===== src/rtl/pixel_adjust.sv =====
// -----------------------------------------------------------------------------
// pixel_adjust
//
// Brightness/contrast stage for a streaming 24-bit RGB pixel path.
// Up/down request pulses accumulate in small saturating pending counters and
// are folded into the committed level registers only on frame_en, so a frame
// never sees its levels change part-way through.  Each colour channel runs
// through an identical fixed 3-stage pipeline:
//   stage 1: capture pixel p
//   stage 2: m = ((p - 128) * contrast) >>> 3
//   stage 3: clamp(m + 128 + brightness, 0, 255), or p untouched if en was low
//
// Ports
//   clk            single clock, rising edge
//   rst            asynchronous active-low reset
//   en             adjust enable, sampled with each pixel at stage 1
//   frame_en       one-cycle commit strobe
//   binc/bdec      brightness up/down request pulses
//   cinc/cdec      contrast up/down request pulses
//   in_valid       input pixel qualifier
//   in_r/g/b       unsigned 8-bit input channels
//   out_valid      in_valid delayed by 3 cycles
//   out_r/g/b      adjusted channels
//   bright_lvl     committed brightness offset, signed
//   contrast_lvl   committed contrast gain, unsigned eighths
// -----------------------------------------------------------------------------
module pixel_adjust #(
   parameter int B_STEP  = 16,
   parameter int B_MAX   = 128,
   parameter int C_RESET = 8,
   parameter int C_MAX   = 15
) (
   input  logic              clk,
   input  logic              rst,
   input  logic              en,
   input  logic              frame_en,
   input  logic              binc,
   input  logic              bdec,
   input  logic              cinc,
   input  logic              cdec,
   input  logic              in_valid,
   input  logic [7:0]        in_r,
   input  logic [7:0]        in_g,
   input  logic [7:0]        in_b,
   output logic              out_valid,
   output logic [7:0]        out_r,
   output logic [7:0]        out_g,
   output logic [7:0]        out_b,
   output logic signed [8:0] bright_lvl,
   output logic [3:0]        contrast_lvl
);

   localparam logic signed [10:0] B_STEP_W = 11'(B_STEP);
   localparam logic signed [10:0] B_MAX_W  = 11'(B_MAX);
   localparam logic signed [5:0]  C_MAX_W  = 6'(C_MAX);

   // ---------------------------------------------------------------------
   // Pending counters and committed levels
   // ---------------------------------------------------------------------
   logic signed [3:0] pend_b_q, pend_b_d;
   logic signed [3:0] pend_c_q, pend_c_d;
   logic signed [8:0] bright_lvl_q, bright_lvl_d;
   logic [3:0]        contrast_lvl_q, contrast_lvl_d;
   logic signed [10:0] b_sum;
   logic signed [5:0]  c_sum;

   // On a commit cycle the counter restarts from zero, so a pulse arriving
   // together with frame_en becomes the next frame's pending value.
   function automatic logic signed [3:0] pend_next(
      input logic signed [3:0] cur,
      input logic              up,
      input logic              dn,
      input logic              commit
   );
      logic signed [3:0] base;
      base = commit ? 4'sd0 : cur;
      if (up && !dn && base < 4'sd7) begin
         pend_next = base + 4'sd1;
      end else if (dn && !up && base > -4'sd7) begin
         pend_next = base - 4'sd1;
      end else begin
         pend_next = base;
      end
   endfunction

   always_comb begin
      pend_b_d       = pend_next(pend_b_q, binc, bdec, frame_en);
      pend_c_d       = pend_next(pend_c_q, cinc, cdec, frame_en);
      bright_lvl_d   = bright_lvl_q;
      contrast_lvl_d = contrast_lvl_q;

      b_sum = 11'(bright_lvl_q) + 11'(pend_b_q) * B_STEP_W;
      c_sum = $signed({2'b00, contrast_lvl_q}) + 6'(pend_c_q);

      if (frame_en) begin
         if (b_sum > B_MAX_W) begin
            bright_lvl_d = 9'(B_MAX_W);
         end else if (b_sum < -B_MAX_W) begin
            bright_lvl_d = 9'(-B_MAX_W);
         end else begin
            bright_lvl_d = 9'(b_sum);
         end

         if (c_sum < 6'sd0) begin
            contrast_lvl_d = 4'd0;
         end else if (c_sum > C_MAX_W) begin
            contrast_lvl_d = 4'(C_MAX_W);
         end else begin
            contrast_lvl_d = 4'(c_sum);
         end
      end
   end

   always_ff @(posedge clk or negedge rst) begin
      if (!rst) begin
         pend_b_q       <= '0;
         pend_c_q       <= '0;
         bright_lvl_q   <= '0;
         contrast_lvl_q <= 4'(C_RESET);
      end else begin
         pend_b_q       <= pend_b_d;
         pend_c_q       <= pend_c_d;
         bright_lvl_q   <= bright_lvl_d;
         contrast_lvl_q <= contrast_lvl_d;
      end
   end

   assign bright_lvl   = bright_lvl_q;
   assign contrast_lvl = contrast_lvl_q;

   // ---------------------------------------------------------------------
   // Control pipeline: valid and enable travel alongside each pixel
   // ---------------------------------------------------------------------
   logic v1_q, v1_d, v2_q, v2_d, v3_q, v3_d;
   logic en1_q, en1_d, en2_q, en2_d;

   always_comb begin
      v1_d  = in_valid;
      v2_d  = v1_q;
      v3_d  = v2_q;
      en1_d = en;
      en2_d = en1_q;
   end

   always_ff @(posedge clk or negedge rst) begin
      if (!rst) begin
         v1_q  <= 1'b0;
         v2_q  <= 1'b0;
         v3_q  <= 1'b0;
         en1_q <= 1'b0;
         en2_q <= 1'b0;
      end else begin
         v1_q  <= v1_d;
         v2_q  <= v2_d;
         v3_q  <= v3_d;
         en1_q <= en1_d;
         en2_q <= en2_d;
      end
   end

   assign out_valid = v3_q;

   // ---------------------------------------------------------------------
   // Per-channel datapath (0 = red, 1 = green, 2 = blue)
   // ---------------------------------------------------------------------
   logic [7:0] pix_in  [3];
   logic [7:0] pix_out [3];

   assign pix_in[0] = in_r;
   assign pix_in[1] = in_g;
   assign pix_in[2] = in_b;

   for (genvar gi = 0; gi < 3; gi++) begin : g_chan
      logic [7:0]         p1_q, p1_d;
      logic [7:0]         p2_q, p2_d;
      logic signed [8:0]  m2_q, m2_d;
      logic [7:0]         o_q, o_d;
      logic signed [8:0]  d;
      logic signed [12:0] d_ext;
      logic signed [12:0] g_ext;
      logic signed [12:0] prod;
      logic signed [10:0] s;

      always_comb begin
         p1_d  = pix_in[gi];
         d     = $signed({1'b0, p1_q}) - 9'sd128;
         d_ext = 13'(d);
         g_ext = {9'd0, contrast_lvl_q};
         prod  = d_ext * g_ext;
         // Arithmetic shift floors toward minus infinity; |result| <= 240.
         m2_d  = 9'(prod >>> 3);
         p2_d  = p1_q;

         s = 11'(m2_q) + 11'sd128 + 11'(bright_lvl_q);
         if (!en2_q) begin
            o_d = p2_q;
         end else if (s < 11'sd0) begin
            o_d = 8'd0;
         end else if (s > 11'sd255) begin
            o_d = 8'd255;
         end else begin
            o_d = s[7:0];
         end
      end

      always_ff @(posedge clk or negedge rst) begin
         if (!rst) begin
            p1_q <= '0;
            p2_q <= '0;
            m2_q <= '0;
            o_q  <= '0;
         end else begin
            p1_q <= p1_d;
            p2_q <= p2_d;
            m2_q <= m2_d;
            o_q  <= o_d;
         end
      end

      assign pix_out[gi] = o_q;
   end

   assign out_r = pix_out[0];
   assign out_g = pix_out[1];
   assign out_b = pix_out[2];

endmodule


===== config.mk =====
export PLATFORM = asap7
export DESIGN_NAME = pixel_adjust
export DESIGN_NICKNAME = d
export VERILOG_FILES = /design/src/rtl/pixel_adjust.sv
export SDC_FILE = /design/constraint.sdc
export NUM_CORES = 1
export LEC_CHECK = 0
export BUFFER_PORTS_ARGS = -buffer_cell BUFx2_ASAP7_75t_R
export CORE_ASPECT_RATIO = 1.2
export CORE_UTILIZATION = 43
export CORNER = WC
export DETAILED_ROUTE_END_ITERATION = 16
export GPL_TIMING_DRIVEN = 0
export PLACE_DENSITY = 0.71
export SLEW_MARGIN = 0
export SYNTH_ARGS = -nofsm -noshare
export SYNTH_HDL_FRONTEND = slang
export SYNTH_SLANG_ARGS = --single-unit

===== constraint.sdc =====
# times in ps, capacitances in fF
create_clock -name clk -period 2670 [get_ports clk]
set_clock_uncertainty 15 [all_clocks]
set_input_delay 400.5 -clock clk [delete_from_list [all_inputs] [get_ports clk]]
set_output_delay 400.5 -clock clk [all_outputs]
set_load 0.5 [all_outputs]

==> results of run 1 <==
-- stage by stage --
step / util (%) / area, um^2 / hold slack, ps
after global placement: 48.3 / 136 / 52.4
after CTS: 50.6 / 143 / 47.6
after detailed placement: 48.7 / 137 / 53.0
after global routing: 50.6 / 143 / 50.2
final: 50.6 / 143 / 47.2
after floorplan: - / 127 / 52.2
-- registers in the layout (all words and copies together) (netlist names), 4 cells and up --
| name | cells |
|---|---|
| pend_b_q | 4 |
| out_b | 8 |
| out_r | 8 |
| g_chan.p1_q | 24 |
| pend_c_q | 4 |
| contrast_lvl | 4 |
| out_g | 8 |
| g_chan.m2_q | 27 |
| bright_lvl | 5 |
| g_chan.p2_q | 24 |
-- worst max-delay path, cell delays in order (launching register included) --
cell and delay, ps:
DFFASRHQNx1_ASAP7_75t_R 103, BUFx3_ASAP7_75t_R 58, BUFx2_ASAP7_75t_R 61, BUFx2_ASAP7_75t_R 68
BUFx2_ASAP7_75t_R 82, NOR2x1_ASAP7_75t_R 43, FAx1_ASAP7_75t_R 61, INVx1_ASAP7_75t_R 31
FAx1_ASAP7_75t_R 82, INVx1_ASAP7_75t_R 30, FAx1_ASAP7_75t_R 43, INVx1_ASAP7_75t_R 30
FAx1_ASAP7_75t_R 40, MAJx2_ASAP7_75t_R 52, MAJx2_ASAP7_75t_R 48, MAJx2_ASAP7_75t_R 46
MAJx2_ASAP7_75t_R 44, XOR2x2_ASAP7_75t_R 42, XNOR2x2_ASAP7_75t_R 43
-- layer usage --
layer | track usage [%] | vias up | wire length [um]
M6 | 0 | 0 | 0
M2 | 16.5 | 4366 | 757
M3 | 17.4 | 331 | 1190
M4 | 2.15 | 50 | 168
M7 | 0 | - | 0
M5 | 1.88 | 0 | 48
M1 | - | 2932 | -
-- final cells by class --
type	instances	area (um^2)
repair buffers	67	5.66
multi-input cells	534	64.5
clock inverters	10	1.20
plain buffers	50	4.17
inverters	166	7.32
flip-flops and latches	121	45.9
tie cells	128	5.60
clock buffers	22	4.33
fillers	1464	139
well taps	136	3.97
-- synth_stat cells, types with 24 or more instances --
library cell               n  area, um^2
MAJx2_ASAP7_75t_R         28        3.67
XOR2x2_ASAP7_75t_R        29        4.65
OA211x2_ASAP7_75t_R       40        4.67
FAx1_ASAP7_75t_R          57        11.6
BUFx2_ASAP7_75t_R         40        2.92
NAND2x1_ASAP7_75t_R       28        2.45
XNOR2x2_ASAP7_75t_R       42        6.74
NOR2x1_ASAP7_75t_R        79        6.91
OR2x2_ASAP7_75t_R         25        2.19
DFFASRHQNx1_ASAP7_75t_R  121        45.9
AO21x1_ASAP7_75t_R        49        4.29
INVx1_ASAP7_75t_R        163        7.13
OR3x1_ASAP7_75t_R         32        2.80
OAI21x1_ASAP7_75t_R       24        2.80
-- how the worst max path moves through the flow --
stage / slack, ps / endpoint / startpoint
finish: 1608 / g_chan[1].m2_q[7]$_DFF_PN0_ / contrast_lvl[1]$_DFFE_PN0P_
CTS: 1608 / g_chan[1].m2_q[7]$_DFF_PN0_ / contrast_lvl[1]$_DFFE_PN0P_
global route: 1572 / g_chan[1].m2_q[7]$_DFF_PN0_ / contrast_lvl[1]$_DFFE_PN0P_
floorplan: 1693 / g_chan[1].m2_q[7]$_DFF_PN0_ / contrast_lvl[2]$_DFFE_PN0P_
detailed placement: 1616 / g_chan[1].m2_q[7]$_DFF_PN0_ / contrast_lvl[1]$_DFFE_PN0P_
global placement: 1623 / g_chan[1].m2_q[7]$_DFF_PN0_ / contrast_lvl[1]$_DFFE_PN0P_
-- kinds of logic after synthesis --
family                   Yosys count
XOR/XNOR                          75
flip-flops                       121
AO/OA/AOI/OAI                    162
other                              2
buffers and inverters            216
adder cells (fa/ha/maj)           85
AND/OR/NAND/NOR                  212
-- power groups by stage --
stage | clock, mW | combinational (mW) | sequential [mW]
after global placement | 0 | 0.224 | 0.0689
after global routing | 0.0492 | 0.237 | 0.0688
final | 0.0468 | 0.225 | 0.0679
after detailed placement | 0 | 0.226 | 0.0688
after CTS | 0.0476 | 0.227 | 0.0680
after floorplan | 0 | 0.200 | 0.0676
==> metrics.md, run 1 <==
| Metric | Value |
|---|---|
| Maximum number of buffers from clock root to sink | `2` |
| Global placer's final weighted congestion | `0.579` |
| Average wire per standard cell | `between 1.5 and 2 um` |
| Type of the worst setup path | `reg2reg` |
| Final-layout setup total negative slack | `0 ps` |
| Layout overhead on the synthesized area | `16.9%` |
| Worst min-delay path startpoint | `v2_q$_DFF_PN0_` |
| Post-synthesis compound-gate area fraction | `14.6%` |
| Final routed DRC violation total | `0` |
| Number of levels in the clock H-tree | `4` |
| Area of the die | `~360 um^2` |
| Total of hold buffers inserted after clock tree synthesis | `0` |
| Die Y | `20.4 um` |
| Max Slew Vio Count | `0` |
| Remaining antenna violation count | `0` |
| Result of the run | `finished, final reports clean` |
| Cell at the root of the clock tree | `BUFx4_ASAP7_75t_R` |
| Post_cts resized | `0` |
| Commonest non-fill, non-tap cell in the layout | `INVx1_ASAP7_75t_R` |
| Crit-path max FO | `10` |
| Sinks on Clock Net | `121` |
| Proportion of synthesized flip-flops having asynchronous set or reset | `100%` |
| Hold Violations, Final | `0` |
| Setup slack on the worst flop-to-flop path | `1608 ps` |
| Area share of and/or/nand/nor cells after synthesis | `15.8%` |
| Final standard cell count with taps included and fillers excluded | `1234` |
| Via count of the first global-routing pass | `7439` |
| Nature of the critical path endpoint | `flip-flop` |
| Part of the total power dissipated in sequential elements | `20.0%` |
| Mean Syn Cell Area | `about 0.14 um^2` |
| Placed wire-length estimate after detailed placement | `roughly 1700 um` |
| Switching Power | `134 uW` |
| Number of vias per cell | `6.22` |
| DRC violation total after the first TritonRoute iteration | `~170` |
| Vias | `7679` |
| Clock network power share | `13.8%` |
| Standby leakage power | `1300 nW` |
| Worst hold path stage count | `1` |
| Worst path setup slack after routing | `approximately 1600 ps` |
| Proportion of synthesized chip area in sequential cells | `37.6%` |
| Worst Hold Endpoint | `out_valid$_DFF_PN0_` |
| Number of setup buffers added after CTS | `0` |
| Area share of xor/xnor cells in the synthesized design | `9.91%` |
| Max Clk Rate | `0.942 GHz` |
| I/O pins | `71` |
| Combinational group share of total power | `about two thirds` |
| Setup repair after global routing missed its margin | `false` |
| Post-layout minimum cycle time | `1062 ps` |
| Hold/Removal Path Class | `reg2reg` |
| Post-layout nets | `around 1200` |
| Most instantiated flip-flop cell in the synthesis netlist | `DFFASRHQNx1_ASAP7_75t_R` |
| Switching share of power | `39.4%` |
| Iteration count of the initial detailed-routing pass | `6` |
| Summed instance area of the synthesized netlist | `122 um^2` |
| Period utilisation layout | `39.8%` |
| Post-synthesis adder-cell area fraction | `between 10 and 15%` |
| Fraction of final layout cells sized beyond drive strength 1 | `32.8%` |
| Maximum capacitance violations | `0` |
| Row count | `68` |
| Number of setup violations in the final report | `0` |
| Clock buffers created by TritonCTS | `17` |
| Synthesized instance count | `between 800 and 900` |
| Origin of the critical flop-to-flop path | `contrast_lvl[1]$_DFFE_PN0P_` |
| Yosys warning total | `1` |
| Tot GR Track Use | `7.84%` |
| Power after layout | `340 uW` |
| Total grt overflow | `0` |
| Pin count of the biggest net entering global routing | `49` |
| Clock slew at the register clock pins of the worst setup and hold paths | `between 20 and 25 ps` |
| Depth of the most critical reg-to-reg path | `18` |
| Yosys reg bits | `121` |
| Routed WL | `between 2000 and 2500 um` |
| Die W | `around 17 um` |
| Relative slew margins | `27.9%` |
| Largest family of logic cells by synthesized area | `simple AND/OR/NAND/NOR gates` |
| Core Footprint | `282 um^2` |
| Arrival time of data at the critical path endpoint | `1137 ps` |
| Maximum vdd ir drop | `721 uV` |
| Cell total after placement | `1202` |
| Count of input and output buffers | `between 60 and 70` |
| Count of antenna diodes in the layout | `0` |
| FF-to-FF End | `g_chan[1].m2_q[7]$_DFF_PN0_` |
| Post-synthesis cell type count | `43` |
| Dpl ws | `roughly 1600 ps` |
| Starting density of the core | `43.3%` |
| Internal power consumption | `205 uW` |
| Leading cell types in the layout, fill and taps excluded | `INVx1_ASAP7_75t_R (163), TIEHIx1_ASAP7_75t_R (123), DFFASRHQNx1_ASAP7_75t_R (121), BUFx2_ASAP7_75t_R (104), NOR2x1_ASAP7_75t_R (79)` |
| Slew at the pin closest to its max-slew limit | `around 230 ps` |
| Clock Latency Late Sink | `126 ps` |
| CTS tree | `built` |
| First-pass GRT wire length | `about 3600 um` |
| Crit path required time | `around 2700 ps` |
| Startpoint type of the worst setup path | `flip-flop` |
| Ratio of total power to cell area | `2390 mW/mm^2` |
Power figures use the tool's default switching activity.
==> run 2, diff against run 1 <==
- ABC_AREA: not set -> 1
- clock period: 2670 -> 1115 ps (I/O delays scaled with it)
==> metrics.md, run 2 <==
| Metric | Value |
|---|---|
| Area of the die | `about 370 um^2` |
| Total length of routed M3 wires | `1160 um` |
| Maximum number of buffers from clock root to sink | `2` |
| Post_cts resized | `0` |
| Sinks on Clock Net | `121` |
| Maximum vdd ir drop | `2200 uV` |
| Row count | `69` |
| Relative slew margins | `41.8%` |
| Summed instance area of the synthesized netlist | `126 um^2` |
| Cell at the root of the clock tree | `BUFx4_ASAP7_75t_R` |
| Max Slew Vio Count | `0` |
| Max Clk Rate | `1.01 GHz` |
| Standby leakage power | `1330 nW` |
| Routed WL | `2070 um` |
| Post-layout minimum cycle time | `around 990 ps` |
| Die W | `~18 um` |
| Commonest non-fill, non-tap cell in the layout | `INVx1_ASAP7_75t_R` |
| Part of the total power dissipated in sequential elements | `18.6%` |
| Max reg flops | `27` |
| Crit-path max FO | `10` |
| Clock buffers created by TritonCTS | `17` |
| Final-layout setup total negative slack | `0 ps` |
| Via count of the first global-routing pass | `7537` |
| Cell total after placement | `1248` |
| Maximum capacitance violations | `0` |
| DRC violation total after the first TritonRoute iteration | `192` |
| Average wire per standard cell | `1.62 um` |
| List of most frequent post-synthesis cells | `INVx1_ASAP7_75t_R (189), NOR2x1_ASAP7_75t_R (122), DFFASRHQNx1_ASAP7_75t_R (121)` |
| Core Footprint | `approximately 290 um^2` |
| Number of levels in the clock H-tree | `4` |
| Yosys warning total | `1` |
| Number of setup buffers added after CTS | `0` |
| Most instantiated flip-flop cell in the synthesis netlist | `DFFASRHQNx1_ASAP7_75t_R` |
| Total of hold buffers inserted after clock tree synthesis | `0` |
| Post-layout nets | `approximately 1200` |
| Synth area leader | `DFFASRHQNx1_ASAP7_75t_R` |
| Count of input and output buffers | `66` |
| Switching share of power | `42.7%` |
| Die Y | `20.7 um` |
| Smallest hold slack | `27.3 ps` |
| Cell with the most instances after synthesis | `INVx1_ASAP7_75t_R` |
| Yosys reg bits | `approximately 120` |
| Arrival time of data at the critical path endpoint | `1071 ps` |
| First-pass GRT wire length | `3480 um` |
| Iteration count of the initial detailed-routing pass | `4` |
| Proportion of synthesized chip area in sequential cells | `36.4%` |
| Internal power consumption | `488 uW` |
| Top area cells in the synthesized netlist | `DFFASRHQNx1_ASAP7_75t_R (36%), XOR2x2_ASAP7_75t_R (9.7%), FAx1_ASAP7_75t_R (9.2%)` |
| Largest Register | `g_chan.m2_q` |
| Synthesized instance count | `915` |
| Leading cell types in the layout, fill and taps excluded | `INVx1_ASAP7_75t_R (189), TIEHIx1_ASAP7_75t_R (123), NOR2x1_ASAP7_75t_R (122), DFFASRHQNx1_ASAP7_75t_R (121), BUFx2_ASAP7_75t_R (85)` |
| Setup repair after global routing missed its margin | `false` |
| Largest registers | `g_chan.m2_q (27), g_chan.p1_q (24), g_chan.p2_q (24)` |
| Switching Power | `approximately 360 uW` |
| Clock slew at the register clock pins of the worst setup and hold paths | `22 ps` |
| Hold Violations, Final | `0` |
| Period utilisation layout | `89.1%` |
| M4 Wirelength | `156 um` |
| Ratio of total power to cell area | `5830 mW/mm^2` |
| Clock Latency Late Sink | `125 ps` |
| Final standard cell count with taps included and fillers excluded | `between 1000 and 1500` |
| Total grt overflow | `0` |
| Proportion of synthesized flip-flops having asynchronous set or reset | `100%` |
| Fraction of final layout cells sized beyond drive strength 1 | `26.4%` |
| Starting density of the core | `43.5%` |
| I/O pins | `71` |
| Remaining antenna violation count | `0` |
| Result of the run | `finished, final reports clean` |
| Clock network power share | `between 10% and 20%` |
| Count of antenna diodes in the layout | `0` |
| FILL cells | `~1500` |
| M2 wire length | `697 um` |
| Tot GR Track Use | `7.47%` |
| Share of Yosys cell area claimed by the top area cell type | `36.4%` |
| Slew at the pin closest to its max-slew limit | `186 ps` |
| Layout overhead on the synthesized area | `16.2%` |
| Number of vias per cell | `5.91` |
| CTS tree | `built` |
| Startpoint type of the worst setup path | `flip-flop` |
| Number of setup violations in the final report | `0` |
| Post-synthesis cell type count | `39` |
| Nature of the critical path endpoint | `flip-flop` |
| Crit path required time | `about 1200 ps` |
| Type of the worst setup path | `reg2reg` |
| Pin count of the biggest net entering global routing | `35` |
| Combinational group share of total power | `a little under 70%` |
| Hold/Removal Path Class | `in2reg` |
| Final routed DRC violation total | `0` |
| Global placer's final weighted congestion | `0.566` |
| Layout Utilization | `50.5%` |
| Placed wire-length estimate after detailed placement | `1680 um` |
| Mean Syn Cell Area | `between 0.1 and 0.15 um^2` |
| Vias | `approximately 7600` |
## run 2: changes by cell type in the layout (fill, tap and decap cells not counted), moves of 22 or more
cell | before | now
XOR2x2_ASAP7_75t_R | 29 | 76
NOR2x1_ASAP7_75t_R | 79 | 122
OA211x2_ASAP7_75t_R | 40 | 0
XNOR2x2_ASAP7_75t_R | 42 | 9
AND2x2_ASAP7_75t_R | 10 | 42
OR3x1_ASAP7_75t_R | 32 | 5
INVx1_ASAP7_75t_R | 163 | 189
MAJx2_ASAP7_75t_R | 28 | 5
OR2x2_ASAP7_75t_R | 25 | 3
## run 2: stage by stage
stage / instance area [um^2] / setup WS [ps] / total power, mW
floorplan: 131 / 225 / 0.686
detailed placement: 141 / 132 / 0.752
global route: 146 / 87.9 / 0.894
finish: 146 / 121 / 0.853
global placement: 140 / 136 / 0.745
CTS: 146 / 123 / 0.860
## run 2: logic make-up after synthesis
logic type,Yosys count,share of synthesized area (%)
AND/OR/NAND/NOR,274,20.6
buffers and inverters,222,9.09
AO/OA/AOI/OAI,149,13.2
flip-flops,121,36.4
XOR/XNOR,85,10.8
adder cells (fa/ha/maj),62,9.76
other,2,0.0695
## run 2: routing by layer
layer	up-vias	track usage [%]	share of wire, %
M7	-	0	0
M6	0	0	0
M5	0	2.05	2.7
M4	54	2.00	7.5
M3	272	16.8	56
M2	4293	15.2	34
M1	2946	-	-
## run 2: final cells by class
cell class              instances  area (um^2)  share of cell area, %
multi-input cells             570         68.5                   46.8
flip-flops and latches        121         45.9                   31.4
inverters                     195         8.68                   5.93
repair buffers                 69         5.82                   3.98
tie cells                     128         5.60                   3.83
clock buffers                  23         4.27                   2.92
well taps                     138         4.02                   2.75
plain buffers                  27         2.77                   1.89
clock inverters                 9        0.758                  0.518
## run 2: final timing paths
path | start | to | slack (ps) | cells after the start
max in group asynchronous | rst | g_chan[1].m2_q[8]$_DFF_PN0_ | 904 | 3
min in group asynchronous | rst | g_chan[2].m2_q[0]$_DFF_PN0_ | 33 | 1
worst min-delay path | in_b[6] | g_chan[2].p1_q[6]$_DFF_PN0_ | 27 | 1
worst min register to register | v1_q$_DFF_PN0_ | v2_q$_DFF_PN0_ | 47 | 1
worst max-delay path | contrast_lvl[3]$_DFFE_PN1P_ | g_chan[2].m2_q[6]$_DFF_PN0_ | 121 | 14
worst max register to register | contrast_lvl[3]$_DFFE_PN1P_ | g_chan[2].m2_q[6]$_DFF_PN0_ | 121 | 14
## run 2: power groups by stage
stage | clock network [mW] | logic [mW] | registers [mW]
2_1_floorplan | 0 | 0.527 | 0.159
3_5_place_dp | 0 | 0.591 | 0.161
4_1_cts | 0.108 | 0.593 | 0.159
3_3_place_gp | 0 | 0.584 | 0.161
6_report | 0.106 | 0.588 | 0.159
5_1_grt | 0.112 | 0.621 | 0.161
## run 2: critical path, stage by stage, from the launching register on
cell and delay [ps]:
DFFASRHQNx1_ASAP7_75t_R 99, BUFx12f_ASAP7_75t_R 41, BUFx2_ASAP7_75t_R 71, BUFx2_ASAP7_75t_R 89
NOR2x1_ASAP7_75t_R 34, XOR2x2_ASAP7_75t_R 59, FAx1_ASAP7_75t_R 60, INVx1_ASAP7_75t_R 30
FAx1_ASAP7_75t_R 157, FAx1_ASAP7_75t_R 88, AND3x1_ASAP7_75t_R 64, AO21x1_ASAP7_75t_R 40
NAND2x1_ASAP7_75t_R 15, AO22x1_ASAP7_75t_R 42, XOR2x2_ASAP7_75t_R 50
==> run 3, diff against run 2 <==
- CORE_UTILIZATION: 43 -> 39
- PLACE_DENSITY: 0.71 -> 0.67
==> metrics.md, run 3 (synthesis gave the netlist of run 2 again) <==
| Metric | Value |
|---|---|
| Slew at the pin closest to its max-slew limit | `185 ps` |
| Area of the die | `399 um^2` |
| Count of antenna diodes in the layout | `0` |
| Sinks on Clock Net | `121` |
| Largest Register | `g_chan.m2_q` |
| Most frequent cell on the critical path | `FAx1_ASAP7_75t_R` |
| Largest registers | `g_chan.m2_q (27), g_chan.p1_q (24), g_chan.p2_q (24)` |
| Fraction of final layout cells sized beyond drive strength 1 | `about a quarter` |
| Die W | `18.4 um` |
| Period utilisation layout | `89.3%` |
| Cell-by-cell trace of the critical path | `BUFx12f, BUFx2, BUFx2, NOR2x1, XOR2x2, FAx1, INVx1, FAx1, FAx1, AND3x1, AO21x1, NAND2x1, AO22x1, XOR2x2` |
| Startpoint type of the worst setup path | `flip-flop` |
| Crit path required time | `1190 ps` |
| DP Area | `between 100 and 150 um^2` |
| Number of setup violations in the final report | `0` |
| Number of levels in the clock H-tree | `4` |
| Nature of the critical path endpoint | `flip-flop` |
| Tot GR Track Use | `6.90%` |
| Dpl ws | `130 ps` |
| Placed wire-length estimate after detailed placement | `1720 um` |
| Relative slew margins | `between 40% and 50%` |
| M2 wire length | `around 790 um` |
| Depth of the most critical reg-to-reg path | `14` |
| Clock buffers created by TritonCTS | `17` |
| Post-layout nets | `1219` |
| Count of input and output buffers | `66` |
| Number of setup buffers added after CTS | `0` |
| Hold/Removal Path Class | `in2async` |
| Leading cell types in the layout, fill and taps excluded | `INVx1_ASAP7_75t_R (189), TIEHIx1_ASAP7_75t_R (123), NOR2x1_ASAP7_75t_R (122), DFFASRHQNx1_ASAP7_75t_R (121), BUFx2_ASAP7_75t_R (85)` |
| Post-layout minimum cycle time | `roughly 1000 ps` |
| Vias | `7618` |
| Max Slew Vio Count | `0` |
| Crit-path max FO | `10` |
| First-pass GRT wire length | `3540 um` |
| Post_cts resized | `0` |
| Standby leakage power | `1330 nW` |
| Global placer's final weighted congestion | `0.549` |
| Ratio of total power to cell area | `5850 mW/mm^2` |
| Clock slew at the register clock pins of the worst setup and hold paths | `21 ps` |
| Pin count of the biggest net entering global routing | `46` |
| Total of hold buffers inserted after clock tree synthesis | `0` |
| Iteration count of the initial detailed-routing pass | `3` |
| Average wire per standard cell | `1.68 um` |
| Cell at the root of the clock tree | `BUFx4_ASAP7_75t_R` |
| I/O pins | `71` |
| Max incr delay on CP | `156 ps` |
| Arrival time of data at the critical path endpoint | `approximately 1100 ps` |
| Max Clk Rate | `1.00 GHz` |
| Result of the run | `finished, final reports clean` |
| Layout overhead on the synthesized area | `16.5%` |
| M4 Wirelength | `143 um` |
| Library cell contributing the largest single delay on the critical path | `FAx1_ASAP7_75t_R` |
| Maximum capacitance violations | `0` |
| Row count | `72` |
| Total length of routed M3 wires | `approximately 1200 um` |
| Final-layout setup total negative slack | `0 ps` |
| Number of vias per cell | `5.93` |
| Worst path setup slack after routing | `around 120 ps` |
| Hold Violations, Final | `0` |
| Routed WL | `2160 um` |
| Core Footprint | `318 um^2` |
| DRC violation total after the first TritonRoute iteration | `108` |
| Clock Latency Late Sink | `about 120 ps` |
| Design area | `approximately 150 um^2` |
| Total grt overflow | `0` |
| Maximum vdd ir drop | `2410 uV` |
| Final routed DRC violation total | `0` |
| Die Y | `21.7 um` |
| Setup repair after global routing missed its margin | `false` |
| CTS tree | `built` |
| Starting density of the core | `approximately two fifths` |
| Max reg flops | `27` |
| Via count of the first global-routing pass | `7421` |
| Type of the worst setup path | `reg2reg` |
| Commonest non-fill, non-tap cell in the layout | `INVx1_ASAP7_75t_R` |
| Remaining antenna violation count | `0` |
| Maximum number of buffers from clock root to sink | `2` |
[run 3: cell count changes in the layout (fill, tap and decap cells not counted)]
cell,change
INVx3_ASAP7_75t_R,+1
BUFx10_ASAP7_75t_R,+2
INVx5_ASAP7_75t_R,-1
BUFx16f_ASAP7_75t_R,-2
INVx4_ASAP7_75t_R,-4
BUFx24_ASAP7_75t_R,+2
[run 3: worst max-delay path: cells and delay by family, from the launching register on]
| kind | cells | cell delay, ps |
|---|---|---|
| fa+ha+maj | 3 | 303 |
| buf+inv | 4 | 233 |
| simple gates | 3 | 113 |
| xor+xnor | 2 | 108 |
| flops | 1 | 99 |
| compound gates | 2 | 82 |
[run 3: final timing paths]
kind                                             start                          end  slack (ps)
setup / recovery           contrast_lvl[3]$_DFFE_PN1P_  g_chan[2].m2_q[6]$_DFF_PN0_         119
hold / removal                                     rst           out_b[0]$_DFF_PN0_          23
setup reg to reg           contrast_lvl[3]$_DFFE_PN1P_  g_chan[2].m2_q[6]$_DFF_PN0_         119
hold reg to reg                         v1_q$_DFF_PN0_               v2_q$_DFF_PN0_          48
max in group asynchronous                          rst  g_chan[1].p1_q[4]$_DFF_PN0_         932
min in group clk                               in_b[7]  g_chan[2].p1_q[7]$_DFF_PN0_          28
[run 3: through the flow]
stage               power [mW]  std cells  hold slack (ps)  utilization (%)
floorplan                0.686       1041             52.2                -
global placement         0.748       1251             52.2             44.1
detailed placement       0.754       1254             55.0             44.5
CTS                      0.863       1284             20.2             46.1
global route             0.898       1284             14.1             46.1
finish                   0.858       1284             23.0             46.1
[run 3: power by group]
part | internal (mW) | total, mW | switching, mW
clock network | 0.0686 | 0.108 | 0.0391
registers | 0.142 | 0.159 | 0.0170
logic | 0.282 | 0.591 | 0.308
total | 0.492 | 0.858 | 0.364
[run 3: area by class of cell]
class                   instances  area (um^2)
repair buffers                 69         6.05
tie cells                     128         5.60
inverters                     195         8.68
well taps                     144         4.20
clock inverters                 5        0.379
multi-input cells             570         68.5
fillers                      1625          171
clock buffers                  25         4.68
flip-flops and latches        121         45.9
plain buffers                  27         2.77
[run 3: routing by layer]
layer	vias to the layer above	track usage, %
M2	4362	14.7
M7	-	0
M5	2	1.92
M3	258	15.1
M4	52	1.73
M1	2944	-
M6	0	0
